===== src/rtl/mux_arb_pkg.sv =====
// Shared types and constants for the two-requester bus arbiter.
package mux_arb_pkg;

  // Arbiter FSM encoding.
  typedef enum logic [1:0] {
    ARB_IDLE  = 2'd0,
    ARB_OWN_A = 2'd1,
    ARB_OWN_B = 2'd2
  } arb_state_e;

  // Mux select encoding; last_owner reuses it to name a requester.
  localparam logic SEL_A = 1'b0;
  localparam logic SEL_B = 1'b1;

endpackage : mux_arb_pkg


===== src/rtl/mux_arbiter_if.sv =====
// Request/grant/data bundle between the two requesters and the arbiter.
// The arbiter connects through the slave modport; requesters drive the master side.
interface mux_arbiter_if #(
  parameter int WIDTH = 8
);
  logic             req_a;
  logic             req_b;
  logic [WIDTH-1:0] data_a;
  logic [WIDTH-1:0] data_b;
  logic             gnt_a;
  logic             gnt_b;
  logic             sel;
  logic [WIDTH-1:0] out;
  logic             out_valid;
  logic             timeout;

  modport master (
    output req_a, req_b, data_a, data_b,
    input  gnt_a, gnt_b, sel, out, out_valid, timeout
  );

  modport slave (
    input  req_a, req_b, data_a, data_b,
    output gnt_a, gnt_b, sel, out, out_valid, timeout
  );
endinterface : mux_arbiter_if


===== src/rtl/mux_arbiter_scale_mux.sv =====
// scale_mux: the shared 2:1 datapath mux whose select the arbiter owns.
module scale_mux
  import mux_arb_pkg::*;
#(
  parameter int WIDTH = 8
) (
  input  logic             sel,
  input  logic [WIDTH-1:0] a,
  input  logic [WIDTH-1:0] b,
  output logic [WIDTH-1:0] y
);

  // Pure combinational select; no width conversion.
  assign y = (sel == SEL_B) ? b : a;

endmodule : scale_mux


===== src/rtl/mux_arbiter.sv =====
// mux_arbiter: two-requester round-robin arbiter that owns the select of a
// shared scale_mux. Grants, select and out_valid are registered; out is the
// combinational mux output driven by the registered select.
// Optional forced handoff after MAX_HOLD owned cycles: define MUX_ARB_TIMEOUT_EN.
module mux_arbiter
  import mux_arb_pkg::*;
#(
  parameter int WIDTH    = 8,
  parameter int MAX_HOLD = 16
) (
  input  logic          clk,
  input  logic          rst_n,
  mux_arbiter_if.slave  bus
);

  if (MAX_HOLD < 1) begin : g_bad_max_hold
    $error("mux_arbiter: MAX_HOLD must be >= 1");
  end

  arb_state_e state_q, state_d;
  logic       last_owner_q, last_owner_d;
  logic       sel_q, sel_d;
  logic       gnt_a_q, gnt_a_d;
  logic       gnt_b_q, gnt_b_d;
  logic       out_valid_q, out_valid_d;
  logic       hold_expired;

  // Next-state, grant and select decode for the arbitration FSM.
  always_comb begin
    // NOTE: every output of this block gets a default first, so no path leaves one unassigned (no latch).
    state_d      = state_q;
    last_owner_d = last_owner_q;
    sel_d        = sel_q;

    case (state_q)
      ARB_IDLE: begin
        if (bus.req_a && (!bus.req_b || last_owner_q == SEL_B)) begin
          state_d = ARB_OWN_A;
        end else if (bus.req_b) begin
          state_d = ARB_OWN_B;
        end
      end
      ARB_OWN_A: begin
        if (bus.req_a && !(bus.req_b && hold_expired)) begin
          state_d = ARB_OWN_A;
        end else if (bus.req_b) begin
          state_d = ARB_OWN_B;
        end else begin
          state_d = ARB_IDLE;
        end
      end
      ARB_OWN_B: begin
        if (bus.req_b && !(bus.req_a && hold_expired)) begin
          state_d = ARB_OWN_B;
        end else if (bus.req_a) begin
          state_d = ARB_OWN_A;
        end else begin
          state_d = ARB_IDLE;
        end
      end
      default: state_d = ARB_IDLE;
    endcase

    // Entering an owned state records the owner and moves the select;
    // IDLE keeps the previous select so out does not toggle needlessly.
    if (state_d == ARB_OWN_A && state_q != ARB_OWN_A) begin
      last_owner_d = SEL_A;
      sel_d        = SEL_A;
    end else if (state_d == ARB_OWN_B && state_q != ARB_OWN_B) begin
      last_owner_d = SEL_B;
      sel_d        = SEL_B;
    end

    gnt_a_d     = (state_d == ARB_OWN_A);
    gnt_b_d     = (state_d == ARB_OWN_B);
    out_valid_d = gnt_a_d | gnt_b_d;
  end

  // FSM state and registered outputs; async reset drops any grant at once.
  always_ff @(posedge clk or negedge rst_n) begin
    if (!rst_n) begin
      state_q      <= ARB_IDLE;
      last_owner_q <= SEL_B;
      sel_q        <= SEL_A;
      gnt_a_q      <= 1'b0;
      gnt_b_q      <= 1'b0;
      out_valid_q  <= 1'b0;
    end else begin
      // NOTE: sequential state uses non-blocking assignments so all flops update from pre-edge values.
      state_q      <= state_d;
      last_owner_q <= last_owner_d;
      sel_q        <= sel_d;
      gnt_a_q      <= gnt_a_d;
      gnt_b_q      <= gnt_b_d;
      out_valid_q  <= out_valid_d;
    end
  end

`ifdef MUX_ARB_TIMEOUT_EN
  localparam int CNT_W = $clog2(MAX_HOLD + 1);
  localparam logic [CNT_W-1:0] HOLD_MAX  = CNT_W'(MAX_HOLD);
  localparam logic [CNT_W-1:0] HOLD_LAST = CNT_W'(MAX_HOLD - 1);

  logic [CNT_W-1:0] hold_cnt_q, hold_cnt_d;
  logic             timeout_q, timeout_d;

  // Once the owner has held for MAX_HOLD cycles, a waiting peer takes over.
  assign hold_expired = (hold_cnt_q >= HOLD_LAST);

  // Hold counter: clears on any state change, counts while owned, saturates.
  // A timeout is an owner change while the old owner still requests.
  always_comb begin
    hold_cnt_d = hold_cnt_q;
    if (state_d != state_q) begin
      hold_cnt_d = '0;
    end else if (state_q != ARB_IDLE && hold_cnt_q != HOLD_MAX) begin
      hold_cnt_d = hold_cnt_q + 1'b1;
    end
    timeout_d = (state_q == ARB_OWN_A && state_d == ARB_OWN_B && bus.req_a) ||
                (state_q == ARB_OWN_B && state_d == ARB_OWN_A && bus.req_b);
  end

  // Hold counter and timeout pulse registers.
  always_ff @(posedge clk or negedge rst_n) begin
    if (!rst_n) begin
      hold_cnt_q <= '0;
      timeout_q  <= 1'b0;
    end else begin
      hold_cnt_q <= hold_cnt_d;
      timeout_q  <= timeout_d;
    end
  end

  assign bus.timeout = timeout_q;
`else
  // Grants are held purely by req; no counter exists.
  assign hold_expired = 1'b0;
  assign bus.timeout  = 1'b0;
`endif

  assign bus.gnt_a     = gnt_a_q;
  assign bus.gnt_b     = gnt_b_q;
  assign bus.sel       = sel_q;
  assign bus.out_valid = out_valid_q;

  scale_mux #(
    .WIDTH (WIDTH)
  ) u_scale_mux (
    .sel (sel_q),
    .a   (bus.data_a),
    .b   (bus.data_b),
    .y   (bus.out)
  );

endmodule : mux_arbiter


===== src/flat_wrapper.sv =====
// flat-port wrapper written by rule: the top's interface ports become plain ports
module mux_arbiter_flat import mux_arb_pkg::*;
#(
  parameter int WIDTH    = 8,
  parameter int MAX_HOLD = 16
)
  (clk, rst_n, bus_req_a, bus_req_b, bus_data_a, bus_data_b, bus_gnt_a, bus_gnt_b, bus_sel, bus_out, bus_out_valid, bus_timeout);
  mux_arbiter_if #(.WIDTH(WIDTH)) bus_i ();
  input  logic clk;
  input  logic rst_n;
  input wire logic [$bits(bus_i.req_a)-1:0] bus_req_a;
  input wire logic [$bits(bus_i.req_b)-1:0] bus_req_b;
  input wire logic [$bits(bus_i.data_a)-1:0] bus_data_a;
  input wire logic [$bits(bus_i.data_b)-1:0] bus_data_b;
  output wire logic [$bits(bus_i.gnt_a)-1:0] bus_gnt_a;
  output wire logic [$bits(bus_i.gnt_b)-1:0] bus_gnt_b;
  output wire logic [$bits(bus_i.sel)-1:0] bus_sel;
  output wire logic [$bits(bus_i.out)-1:0] bus_out;
  output wire logic [$bits(bus_i.out_valid)-1:0] bus_out_valid;
  output wire logic [$bits(bus_i.timeout)-1:0] bus_timeout;
  assign bus_i.req_a = bus_req_a;
  assign bus_i.req_b = bus_req_b;
  assign bus_i.data_a = bus_data_a;
  assign bus_i.data_b = bus_data_b;
  assign bus_gnt_a = bus_i.gnt_a;
  assign bus_gnt_b = bus_i.gnt_b;
  assign bus_sel = bus_i.sel;
  assign bus_out = bus_i.out;
  assign bus_out_valid = bus_i.out_valid;
  assign bus_timeout = bus_i.timeout;
  mux_arbiter #(.WIDTH(WIDTH), .MAX_HOLD(MAX_HOLD)) u_core (.clk(clk), .rst_n(rst_n), .bus(bus_i));
endmodule

===== config.mk =====
export PLATFORM = asap7
export DESIGN_NAME = mux_arbiter_flat
export DESIGN_NICKNAME = d
export VERILOG_FILES = /design/src/rtl/mux_arb_pkg.sv /design/src/rtl/mux_arbiter_if.sv /design/src/rtl/mux_arbiter_scale_mux.sv /design/src/rtl/mux_arbiter.sv /design/src/flat_wrapper.sv
export SDC_FILE = /design/constraint.sdc
export NUM_CORES = 1
export LEC_CHECK = 0
export BUFFER_PORTS_ARGS = -buffer_cell BUFx4_ASAP7_75t_R
export CORE_AREA = 1 1 5.1 5.3
export CORNER = BC
export CTS_BUF_LIST = BUFx4_ASAP7_75t_R BUFx8_ASAP7_75t_R BUFx16f_ASAP7_75t_R
export DETAILED_ROUTE_END_ITERATION = 6
export DIE_AREA = 0 0 6.1 6.3
export PLACE_DENSITY = 0.69
export SETUP_SLACK_MARGIN = 10.0
export SLEW_MARGIN = 15
export SYNTH_ARGS = -nofsm -noshare
export SYNTH_HDL_FRONTEND = slang
export SYNTH_SLANG_ARGS = --single-unit

===== constraint.sdc =====
# times in ps, capacitances in fF
create_clock -name clk -period 240 [get_ports clk]
set_input_delay 36 -clock clk [delete_from_list [all_inputs] [get_ports clk]]
set_output_delay 36 -clock clk [all_outputs]
set_load 5 [all_outputs]

After elaboration in Yosys (flattened, before gate mapping)
Index checks and enable logic that the tools add are counted.

Bits in registers: 7. Input port bits: 20. Logic and storage cells: 30.

Equality and inequality tests: 6. Muxes and demuxes: 10. Bitwise operators: 1. Reductions and logical operators: 7.

Operator list (count): 2-bit two-way mux (5); 8-bit two-way mux (1); 2-bit one-hot mux with 3 select lines (1); 2-bit by 1-bit equality test with 1-bit output, second input constant (2); 2-bit equality test, second input constant (2); 1-bit logical AND (3); 1-bit two-way mux (3); 2-bit logical NOT (1); 2-bit by 1-bit inequality test with 1-bit output, second input constant (1); 2-bit inequality test, second input constant (1); 2-bit nonzero test (1); 1-bit logical NOT (1); 1-bit logical OR (1); 1-bit OR (1).

Depth between registers and ports, before layout
Gate-level depths: netlist (run 1).

Depth in word-level cells: 9. Gate-level depth with buffers: 3.

Hierarchy
From an unflattened synthesis (run 1), not the netlist that was laid out.

Cells, all modules: 44. Area total of the unflattened synthesis: 5.380 µm².

Modules (own cells, without submodules): mux_arbiter (times used 1, cells an instance 27, area each 3.805 µm², sequential area each 1.895 µm²); scale_mux (times used 1, cells an instance 17, area each 1.575 µm², sequential area each 0.000 µm²).

Worst setup path before layout (run 1)
No wires, ideal clock.

Path kind: register to output. From: register u_core.sel_q (netlist: u_core.bus.sel). To: output port bus_out[0]. Arrival time: 100.6 ps. Required time: 204.0 ps. Slack: 103.4 ps. Stages on the path, launching flop included: 4. Path buffers: 1. Cell sequence: DFFASRHQNx1 > BUFx3 > INVx3 > AO21x1.

Longest elaborated chain between the ends: 1.

Ends and longest elaborated chain: start, declared (RTL line mux_arbiter.sv:22) `logic sel_q, sel_d;`; start signal, assigned (RTL line mux_arbiter.sv:92) `sel_q <= sel_d;`; 8-bit two-way mux (RTL line mux_arbiter_scale_mux.sv:14) `assign y = (sel == SEL_B) ? b : a;`; end, declared (RTL line flat_wrapper.sv:18) `output wire logic [$bits(bus_i.out)-1:0] bus_out;`.

Every way passes these cells.

Worst setup path after layout (run 1)
From: register u_core.sel_q (netlist: u_core.bus.sel). To: output port bus_out[7].

The elaborated chain is that of the path after synthesis.

==> summary.txt, run 1 <==
Run status
  • Status: complete, no violations

GRT
  • First-pass GRT wire length: ~220 µm
  • Busiest grt layer: M5
  • Global routing usage on M4: 2.294%
  • Grt M2 use: 6.811%
  • Global-route usage over all layers: under 10%
  • Overflow after GRT: 0
  • M3 Resource Use GR: 7.242%
  • Vias in the first global route: 574
  • Pin count of the biggest net entering global routing: 11

Clock network
  • H-Tree Depth: 1
  • Clock root buffer: BUFx4
  • Setup Buffers After CTS: 0
  • Num CTS Buffers: 3
  • CTS tree: done
  • Skew-Pair Late Insertion Delay: 33 ps
  • Clk sinks: 5
  • Clock Path Buffers: 2
  • Clock slew at reported path FFs: about 8.3 ps

Floorplan
  • Initial Util: between 30% and 40%
  • Die H: 6.300 µm
  • Chip width: 6.100 µm
  • Die area: 38.43 µm²
  • # IOs: 33
  • Cell row count: 15
  • Core area: 16.40 µm²

Setup path
  • Crit path DAT: 162 ps
  • Crit path cell chain: AND2x2, AO21x1, BUFx4
  • Slowest CP cell: DFFASRHQNx1
  • Critical Path RT: 204 ps
  • Slowest stage delay, CP: 63 ps
  • Worst path bufs/invs: 1
  • Type of the worst setup path: register to primary output
  • Setup crit start kind: register
  • Worst-path fanout max: 10
  • Delay-heaviest family, CP: flip-flops
  • Nature of the critical path endpoint: primary output

Timing
  • Clock Skew: 0.6283 ps
  • Relative slew margins: 81.04%
  • Fin. Hold Viols: 0
  • # setup viols final: 0
  • Fmax: 5055 MHz
  • TNS Setup: 0 ps
  • Fin. max-slew vios: 0
  • Final period util: 82.42%
  • Setup repair after global routing missed its margin: false
  • Slew @ Worst Pin: 60.68 ps
  • Crit path time final: around 200 ps
  • Hold Slack: 11.13 ps

Pwr
  • Peak supply drop: between 0.004 and 0.005 V
  • Combinational share of power: between 50% and 60%
  • Clk network pwr share: 21.4%
  • Sw Share: about 38%
  • Sequential share of power: 21.3%
  • Leak: 0.005608 µW
  • Pwr per Cell Area: 24170 nW/µm²
  • Power Internal: 151.9 µW
  • Switching pwr: just over 90 µW

Synthesis
  • Synth cell types: 18
  • Adder-Cell Fraction of Synth Area: 0%
  • XOR/XNOR share of the synthesized area: 0%
  • Synth warn: 1
  • Post-synthesis register bit count: 5
  • Post-synth top area cell: DFFASRHQNx1
  • Post-synthesis simple-gate area fraction: approximately a quarter
  • Cell count after synthesis: 48
  • Post-Syn Area: between 5 and 6 µm²
  • Compound-Gate Fraction of Synth Area: 30.03%
  • Synth top area cells: DFFASRHQNx1 34%, AND2x2 16%, AO21x1 16%
  • Largest family of logic cells by synthesized area: compound AO/OA/AOI/OAI gates
  • Sequential area share after synthesis: 33.94%
  • Synthesized area per cell: 0.1163 µm²
  • Post-synth top area share: 33.94%

Cells and area
  • Share of layout cells above drive strength 1: 61.63%
  • Number of antenna diodes: 0
  • Layout Nets: 107
  • Layout area overhead: 81.21%
  • Fin util: 61.69%

Drt
  • Wire length on M2: roughly 33 µm
  • Total Wirelength: roughly 140 µm
  • M4 routed WL: roughly 12 µm
  • WL/cell: around 1.2 µm
  • WL M3: 55 µm
  • DRC violations left: 0
  • Drt pass-1 iters: 2
  • Vias: 559
  • Routed Antenna Nets: 0
  • 1st-iter DRT viols: 8
  • Vias per cell: just under 5

Placement
  • DP Wirelength: 124.5 µm
  • Final RePlAce weighted congestion: 0.4827
  • Port-buffer cells: 31

Job
  • Max Cap Viol: 0

Worst hold path
  • Min-delay worst type: primary input to async pin
==> synth_stat cells <==
| master | n |
|---|---|
| TIELOx1 | 1 |
| NAND2x1 | 4 |
| AO21x1 | 10 |
| AND3x1 | 1 |
| INVx3 | 1 |
| BUFx2 | 1 |
| AND2x2 | 10 |
| AO22x1 | 1 |
| NOR2x1 | 1 |
| OA22x2 | 1 |
| TIEHIx1 | 1 |
| AO221x1 | 1 |
| AO222x2 | 1 |
| INVx2 | 2 |
| INVx1 | 4 |
| BUFx3 | 1 |
| OA21x2 | 2 |
| DFFASRHQNx1 | 5 |
==> routing by layer <==
layer  part of all wire (%)  vias to the layer above
M4                      8.8                       31
M5                       26                        0
M6                        0                        0
M3                       40                       44
M2                       24                      258
M1                        -                      226
M7                        0                        -
==> cell usage in the layout (no fill, tap or decap) <==
master,synthesis,final
AND3x1,1,1
TIEHIx1,1,5
OA22x2,1,1
INVx2,2,2
AO22x1,1,1
BUFx2,1,1
AO21x1,10,10
OA21x2,2,2
TIELOx1,1,1
NAND2x1,4,4
INVx1,4,4
AO222x2,1,1
BUFx4,0,35
NOR2x1,1,1
AND2x2,10,10
DFFASRHQNx1,5,5
AO221x1,1,1
INVx3,1,1
==> power groups by stage <==
stage	registers [µW]	clock network (µW)	logic, µW
4_1_cts	52.3	52.5	141
3_3_place_gp	52.6	0	140
5_1_grt	53.3	54.1	145
6_report	52.2	52.3	140
3_5_place_dp	52.7	0	141
2_1_floorplan	45.5	0	98.4
==> worst paths after layout <==
kind,start,to,slack (ps),cells after the start
worst max-delay path,u_core.bus.sel$_DFFE_PN0P_,bus_out[7],42,3
worst min-delay path,rst_n,u_core.state_q[0]$_DFF_PN0_,11,2
worst max register to register,u_core.state_q[0]$_DFF_PN0_,u_core.last_owner_q$_DFFE_PN1P_,115,3
worst min register to register,u_core.state_q[1]$_DFF_PN0_,u_core.bus.out_valid$_DFF_PN0_,62,1
max in group asynchronous,rst_n,u_core.last_owner_q$_DFFE_PN1P_,212,2
min in group clk,bus_req_b,u_core.state_q[1]$_DFF_PN0_,22,2
==> layout make-up <==
type | count | area, µm²
Tie cell | 6 | 0.2624
Clock buffer | 4 | 0.4082
Timing Repair Buffer | 32 | 3.237
Tap cell | 30 | 0.8748
Inverter | 7 | 0.3645
Fill cell | 98 | 6.284
Multi-Input combinational cell | 32 | 3.076
Sequential cell | 5 | 1.895
==> flip-flops by register name, indices dropped and copies added, names as in the netlist <==
signal,count
u_core.bus.sel,1
u_core.state_q,2
u_core.last_owner_q,1
u_core.bus.out_valid,1
==> metrics by stage <==
stage	std cells	total power, µW	area (µm²)	worst slack (ps)
floorplan	52	143.9	5.759	103.4
global placement	111	192.6	9.637	78.22
detailed placement	111	193.6	9.637	77.38
CTS	116	246.1	10.12	41.28
global route	116	252.6	10.12	37.07
finish	116	244.6	10.12	42.18
==> cell families (layout without fill, tap and decap cells) <==
group,count (synthesis),in the layout
other cells,2,6
compound gates,16,16
flops,5,5
simple gates,16,16
buf+inv,9,43
==> repair_timing <==
| item | CTS | global route |
|---|---|---|
| endpoints found under the hold margin | 3 | 0 |
| setup endpoints to repair | 0 | 0 |
| hold buffers | 1 | 0 |
| resized for setup | 0 | 0 |
(Power assumes the default switching activity.)
==> run 2: changes to the inputs <==
clock period = 190 ps   (was 240 ps; I/O delays follow)
==> run 2 against run 1 <==
Global-route usage grew 0.13 points; sequential power up 16%; critical endpoint is now bus_out[2]; clock power increased by 27%; utilization up 3.1 points; clock skew is essentially flat; via count is 6.3% higher; sequential cell count is the same; critical path type unchanged; cell count grew 2.6%; design area increased by 5.0%; sequential share of layout area fell by 0.90 points; largest power group unchanged; critical path depth rose by 1.
==> summary.txt, run 2 (synthesis results as in run 1) <==
Setup path
  • R2R setup slack: 65 ps (-50 ps)
  • Nature of the critical path endpoint: primary output
  • Cell depth of the worst flop-to-flop path: 3 (unchanged)
  • Slowest stage delay, CP: 48 ps (-16 ps)
  • Setup crit start kind: register
  • Critical Path RT: 162 ps (-42 ps)
  • Slowest CP cell: DFFASRHQNx1
  • Type of the worst setup path: register to primary output
  • Critical R2R Launch: u_core.state_q[0]$_DFF_PN0_
  • Worst-path fanout max: 5 (-5)
  • Crit path cell chain: BUFx6f, AND2x2, AO21x1, BUFx4
  • Crit path DAT: 151 ps (-11 ps)
  • Worst reg2reg endpoint: u_core.last_owner_q$_DFFE_PN1P_

Cells and area
  • Multi-input logic area: 3.076 µm² (unchanged)
  • Number of antenna diodes: 0 (unchanged)
  • Max reg flops: 2 (unchanged)
  • Layout Nets: 110 (+2.8%)
  • Register area: 1.895 µm² (unchanged)
  • Top reg by flops: u_core.state_q
  • Most common cell after layout, fill and taps aside: BUFx4
  • Fin util: 64.80% (+3.1 points)
  • Share of layout cells above drive strength 1: 62.92% (+1.3 points)
  • FILL cells: 97 (-1.0%)
  • Layout area overhead: 90.34%
  • Most frequent cells in the layout: 28 x BUFx4, 10 x AND2x2, 10 x AO21x1, 5 x DFFASRHQNx1, 5 x TIEHIx1

Pwr
  • Pwr per Cell Area: 31400 nW/µm² (+30%)
  • Peak supply drop: 0.007241 V (+54%)
  • Leak: 0.006070 µW (+8.2%)

GRT
  • M3 Resource Use GR: 7.567% (+0.33 points)
  • Vias in the first global route: 593 (+3.3%)
  • Grt M2 use: 7.327% (+0.52 points)
  • Global routing usage on M4: 2.294% (unchanged)
  • First-pass GRT wire length: 229 µm (+3.2%)
  • Busiest grt layer: M5
  • Global-route usage over all layers: 4.970% (+0.13 points)
  • Pin count of the biggest net entering global routing: 11 (unchanged)
  • Overflow after GRT: 0 (unchanged)

Timing
  • Relative slew margins: 85.98% (+4.9 points)
  • Clock Skew: 0.6241 ps (-0.004211 ps)
  • Final worst setup slack: 10.83 ps (-31.35 ps)
  • Final period util: 94.30%
  • Fmax: about 5600 MHz
  • Crit path time final: ~180 ps
  • Fin. Hold Viols: 0 (unchanged)
  • TNS Setup: 0 ps (unchanged)
  • # setup viols final: 0 (unchanged)
  • Setup repair after global routing missed its margin: true
  • Fin. max-slew vios: 0 (unchanged)
  • Slew @ Worst Pin: 44.85 ps (-15.83 ps)

Placement
  • Final RePlAce weighted congestion: 0.4827 (unchanged)
  • Setup WS pre-CTS: 34.88 ps (-42.50 ps)
  • Port-buffer cells: 31 (unchanged)
  • DP Wirelength: 124.5 µm (unchanged)

Worst hold path
  • Min-delay worst type: primary input to async pin

Clock network
  • Clk sinks: 5 (unchanged)
  • Num CTS Buffers: 3 (unchanged)
  • Skew-Pair Late Insertion Delay: 33 ps (about the same)
  • Clock Path Buffers: 2 (unchanged)
  • Clock root buffer: BUFx4
  • Clock slew at reported path FFs: 8 ps (about the same)
  • CTS tree: done
  • H-Tree Depth: 1 (unchanged)

Job
  • Max Cap Viol: 0 (unchanged)

Floorplan
  • Core area: 16.40 µm² (unchanged)
  • Cell row count: 15 (unchanged)
  • Initial Util: 34.04% (unchanged)
  • # IOs: 33 (unchanged)
  • Chip width: 6.100 µm (unchanged)
  • Die area: 38.43 µm² (unchanged)
  • Die H: 6.300 µm (unchanged)

Drt
  • Vias per cell: 4.992 (+3.6%)
  • Total Wirelength: 140 µm (+2.9%)
  • 1st-iter DRT viols: 8 (unchanged)
  • Routed Antenna Nets: 0 (unchanged)
  • Vias: 594 (+6.3%)
  • DRC violations left: 0 (unchanged)
  • Drt pass-1 iters: 2 (unchanged)
  • WL/cell: 1.176 µm (+0.35%)

Run status
  • Status: complete, no violations
[run 2: stage by stage]
stage / instances / instance area [µm²] / hold slack, ps / power (µW)
after floorplan: 52 / 5.759 / 2.708 / 181.7
after global placement: 111 / 9.637 / 28.94 / 243.3
after detailed placement: 111 / 9.637 / 29.22 / 244.6
after CTS: 118 / 10.35 / 3.689 / 321.7
after global routing: 119 / 10.63 / 3.822 / 344.0
final: 119 / 10.63 / 3.666 / 333.7
[run 2: worst max path at each step]
stage,from,slack [ps],endpoint,cells past startpoint
2_1_floorplan,u_core.bus.sel$_DFFE_PN0P_,61,bus_out[0],3
3_3_place_gp,u_core.bus.sel$_DFFE_PN0P_,36,bus_out[3],3
3_5_place_dp,u_core.bus.sel$_DFFE_PN0P_,35,bus_out[5],3
4_1_cts,u_core.bus.sel$_DFFE_PN0P_,12,bus_out[7],4
5_1_grt,u_core.bus.sel$_DFFE_PN0P_,7,bus_out[2],4
6_report,u_core.bus.sel$_DFFE_PN0P_,11,bus_out[2],4
[run 2: metal layers]
layer,up-vias,routed length [µm]
M4,31,12
M5,0,33
M3,46,59
M2,285,35
M7,-,0
M1,232,-
M6,0,0
[run 2: cell type report]
type / count / share of cell area, %
repair buffers: 35 / 35.25
multi-input cells: 32 / 28.94
flip-flops and latches: 5 / 17.83
well taps: 30 / 8.230
clock buffers: 4 / 3.841
inverters: 7 / 3.429
tie cells: 6 / 2.469
[run 2: critical path, delay by kind of cell, from the launching register on]
family,cells,cell delay (ps)
AOI/OAI and AO/OA,1,15
and+or+nand+nor,1,14
buffers and inverters,2,39
DFF,1,48
[run 2: timing repair]
action | 4_1_cts | 5_1_grt
endpoints found under the hold margin | 5 | 0
hold buffers | 1 | 0
gates cloned | 0 | 1
setup buffers | 2 | 0
resized for setup | 0 | 11
setup endpoints to repair | 8 | 8
[run 2: where the power goes]
part	switching (µW)	total, µW	internal [µW]
clock	16.5	66.2	49.7
sequential	13.3	60.6	47.2
combinational	94.4	207	113
==> run 3: changes to the inputs <==
ABC_AREA = 1   (was not set)
PLACE_DENSITY = 0.72   (was 0.69)
==> run 3 against run 2 <==
Synthesized cell count is 4.2% higher; clock power is 0.6% lower; global-route usage is 0.094 points lower; critical endpoint is now bus_out[6].
==> summary.txt, run 3 <==
Placement
  • DP Wirelength: 126.2 µm (+1.4%)
  • Final RePlAce weighted congestion: 0.4872 (+0.93%)
  • Port-buffer cells: 31 (unchanged)

Cells and area
  • Max reg flops: 2 (unchanged)
  • FILL cells: 104 (+7.2%)
  • Most frequent cells in the layout: 35 x BUFx4, 9 x AND2x2, 8 x AO21x1, 6 x AOI21x1
  • Share of layout cells above drive strength 1: 61.36% (-1.6 points)
  • Most common cell after layout, fill and taps aside: BUFx4
  • Register area: 1.895 µm² (unchanged)
  • Number of antenna diodes: 0 (unchanged)
  • Multi-input logic area: 3.514 µm² (+14%)
  • Layout Nets: 109 (-0.91%)
  • Fin util: 65.24% (+0.44 points)
  • Top reg by flops: u_core.state_q
  • Layout area overhead: 73.93%

GRT
  • First-pass GRT wire length: 233 µm (+1.7%)
  • Overflow after GRT: 0 (unchanged)
  • Vias in the first global route: 576 (-2.9%)
  • Pin count of the biggest net entering global routing: 11 (unchanged)
  • Global-route usage over all layers: 4.876% (-0.094 points)

Drt
  • WL/cell: 1.153 µm (-2.0%)
  • Routed Antenna Nets: 0 (unchanged)
  • 1st-iter DRT viols: 6 (-2)
  • DRC violations left: 0 (unchanged)
  • Vias per cell: 4.534 (-9.2%)
  • Total Wirelength: 136 µm (-2.9%)
  • Drt pass-1 iters: 2 (unchanged)
  • Vias: 535 (-9.9%)

Synthesis
  • Ys flop type: DFFASRHQNx1
  • Most frequent cell after synthesis: AND2x2
  • Share of flip-flops with an asynchronous set or reset: 100.0% (unchanged)
  • Post-synth top area share: 30.81% (-3.1 points)
  • Post-Syn Area: 6.153 µm² (+10%)
  • Synthesized area per cell: 0.1231 µm² (+5.8%)
  • Synth cell types: 18 (unchanged)
  • Synth warn: 1 (unchanged)
  • Post-synth top area cell: DFFASRHQNx1
  • Synth top cells by count: 9 x AND2x2, 8 x AO21x1, 6 x AOI21x1
  • Cell count after synthesis: 50 (+4.2%)
  • Synth top area cells: DFFASRHQNx1 31%, AND2x2 13%, AO21x1 11%
  • Post-synthesis register bit count: 5 (unchanged)
  • Sequential area share after synthesis: 30.81% (-3.1 points)

Floorplan
  • # IOs: 33 (unchanged)
  • Die H: 6.300 µm (unchanged)
  • Core area: 16.40 µm² (unchanged)
  • Chip width: 6.100 µm (unchanged)
  • Die area: 38.43 µm² (unchanged)
  • Cell row count: 15 (unchanged)
  • Initial Util: 37.51% (+3.5 points)

Setup path
  • Nature of the critical path endpoint: primary output
  • Type of the worst setup path: register to primary output
  • Critical Path RT: 162 ps (about the same)
  • Crit path DAT: 147 ps (-4 ps)
  • Worst-path fanout max: 10 (+5)
  • Setup crit start kind: register
  • Cell depth of the worst flop-to-flop path: 4 (+1)

Pwr
  • Peak supply drop: 0.009735 V (+34%)
  • Leak: 0.006208 µW (+2.3%)
  • Pwr per Cell Area: 45570 nW/µm² (+45%)

Clock network
  • H-Tree Depth: 1 (unchanged)
  • CTS tree: done
  • Clock root buffer: BUFx4
  • CTS resizes: 0 (unchanged)
  • Clock Path Buffers: 2 (unchanged)
  • Clk sinks: 5 (unchanged)
  • Skew-Pair Late Insertion Delay: 33 ps (about the same)
  • Num CTS Buffers: 3 (unchanged)
  • Clock slew at reported path FFs: 8 ps (about the same)

Timing
  • TNS Setup: 0 ps (unchanged)
  • Setup repair after global routing missed its margin: false
  • Relative slew margins: 80.56% (-5.4 points)
  • Slew @ Worst Pin: 62.22 ps (+17.37 ps)
  • Fin. max-slew vios: 0 (unchanged)
  • Crit path time final: 175.5 ps (-3.680 ps)
  • Final period util: 92.36% (-1.9 points)
  • # setup viols final: 0 (unchanged)
  • Clock Skew: 0.5790 ps (-0.04508 ps)
  • Fmax: 5698 MHz (+2.1%)
  • Fin. Hold Viols: 0 (unchanged)

Job
  • Max Cap Viol: 0 (unchanged)

Run status
  • Status: complete, no violations

Worst hold path
  • Min-delay worst type: primary input to async pin
[run 3: changes by cell type after synthesis, moves of 2 or more]
cell	before	now
AOI21x1	0	6
OA21x2	2	0
AO21x1	10	8
NAND2x2	0	3
NAND2x1	4	2
[run 3: final timing paths]
kind,slack (ps),endpoint,start
max,15,bus_out[6],u_core.bus.sel$_DFFE_PN0P_
max reg2reg,41,u_core.last_owner_q$_DFFE_PN1P_,u_core.state_q[0]$_DFF_PN0_
min reg2reg,42,u_core.last_owner_q$_DFFE_PN1P_,u_core.last_owner_q$_DFFE_PN1P_
min,4,u_core.bus.out_valid$_DFF_PN0_,rst_n
max in group asynchronous,169,u_core.last_owner_q$_DFFE_PN1P_,rst_n
min in group clk,25,u_core.state_q[0]$_DFF_PN0_,bus_req_b
[run 3: logic make-up after synthesis]
family,count (synthesis),synth area share (%)
and+or+nand+nor,18,31.52
AOI/OAI and AO/OA,14,22.75
buffers and inverters,10,10.66
DFF,5,30.81
other,2,1.422
xor gates and xnor gates,1,2.844
[run 3: critical path: stages, from the launching register on]
cell and delay, ps:
DFFASRHQNx1 42, BUFx6f 19, AND2x2 16, AO21x1 15, BUFx4 21
[run 3: where the power goes]
part | switching, µW | leakage, µW | total (µW) | internal [µW]
Clock | 16.1 | 0.000304 | 65.8 | 49.7
Sequential | 24.2 | 0.000583 | 90.3 | 66.1
Combinational | 171 | 0.00532 | 332 | 161
[run 3: routing by layer]
| metal | vias up | track usage [%] | wire length, µm |
|---|---|---|---|
| M3 | 40 | 8.299 | 57 |
| M4 | 31 | 1.835 | 12 |
| M6 | 0 | 0 | 0 |
| M7 | - | 0 | 0 |
| M2 | 244 | 8.790 | 40 |
| M5 | 0 | 5.441 | 27 |
| M1 | 220 | - | - |
[run 3: metrics by stage]
| stage | setup slack (ps) | area (µm²) | power, µW | instances | hold slack [ps] |
|---|---|---|---|---|---|
| 4_1_cts | 15.35 | 10.70 | 491.2 | 118 | 3.495 |
| 3_5_place_dp | 35.53 | 10.07 | 413.9 | 112 | 29.00 |
| 2_1_floorplan | 51.89 | 6.328 | 327.2 | 54 | 2.708 |
| 3_3_place_gp | 37.73 | 10.07 | 412.5 | 112 | 28.91 |
| 6_report | 14.51 | 10.70 | 487.7 | 118 | 3.875 |
| 5_1_grt | 10.54 | 10.70 | 503.1 | 118 | 3.889 |
[run 3: repair_timing]
action | 4_1_cts | 5_1_grt
hold endpoints to repair | 5 | 0
hold buffers | 1 | 0
setup endpoints to repair | 8 | 0
setup buffers | 1 | 0
[run 3: layout make-up]
type                       count  area share (%)
clock buffer                   4           3.815
inverter                       7           3.406
multi-input combinational     33           32.83
sequential                     5           17.71
tap                           30           8.174
tie                            6           2.452
timing repair buffer          33           31.61
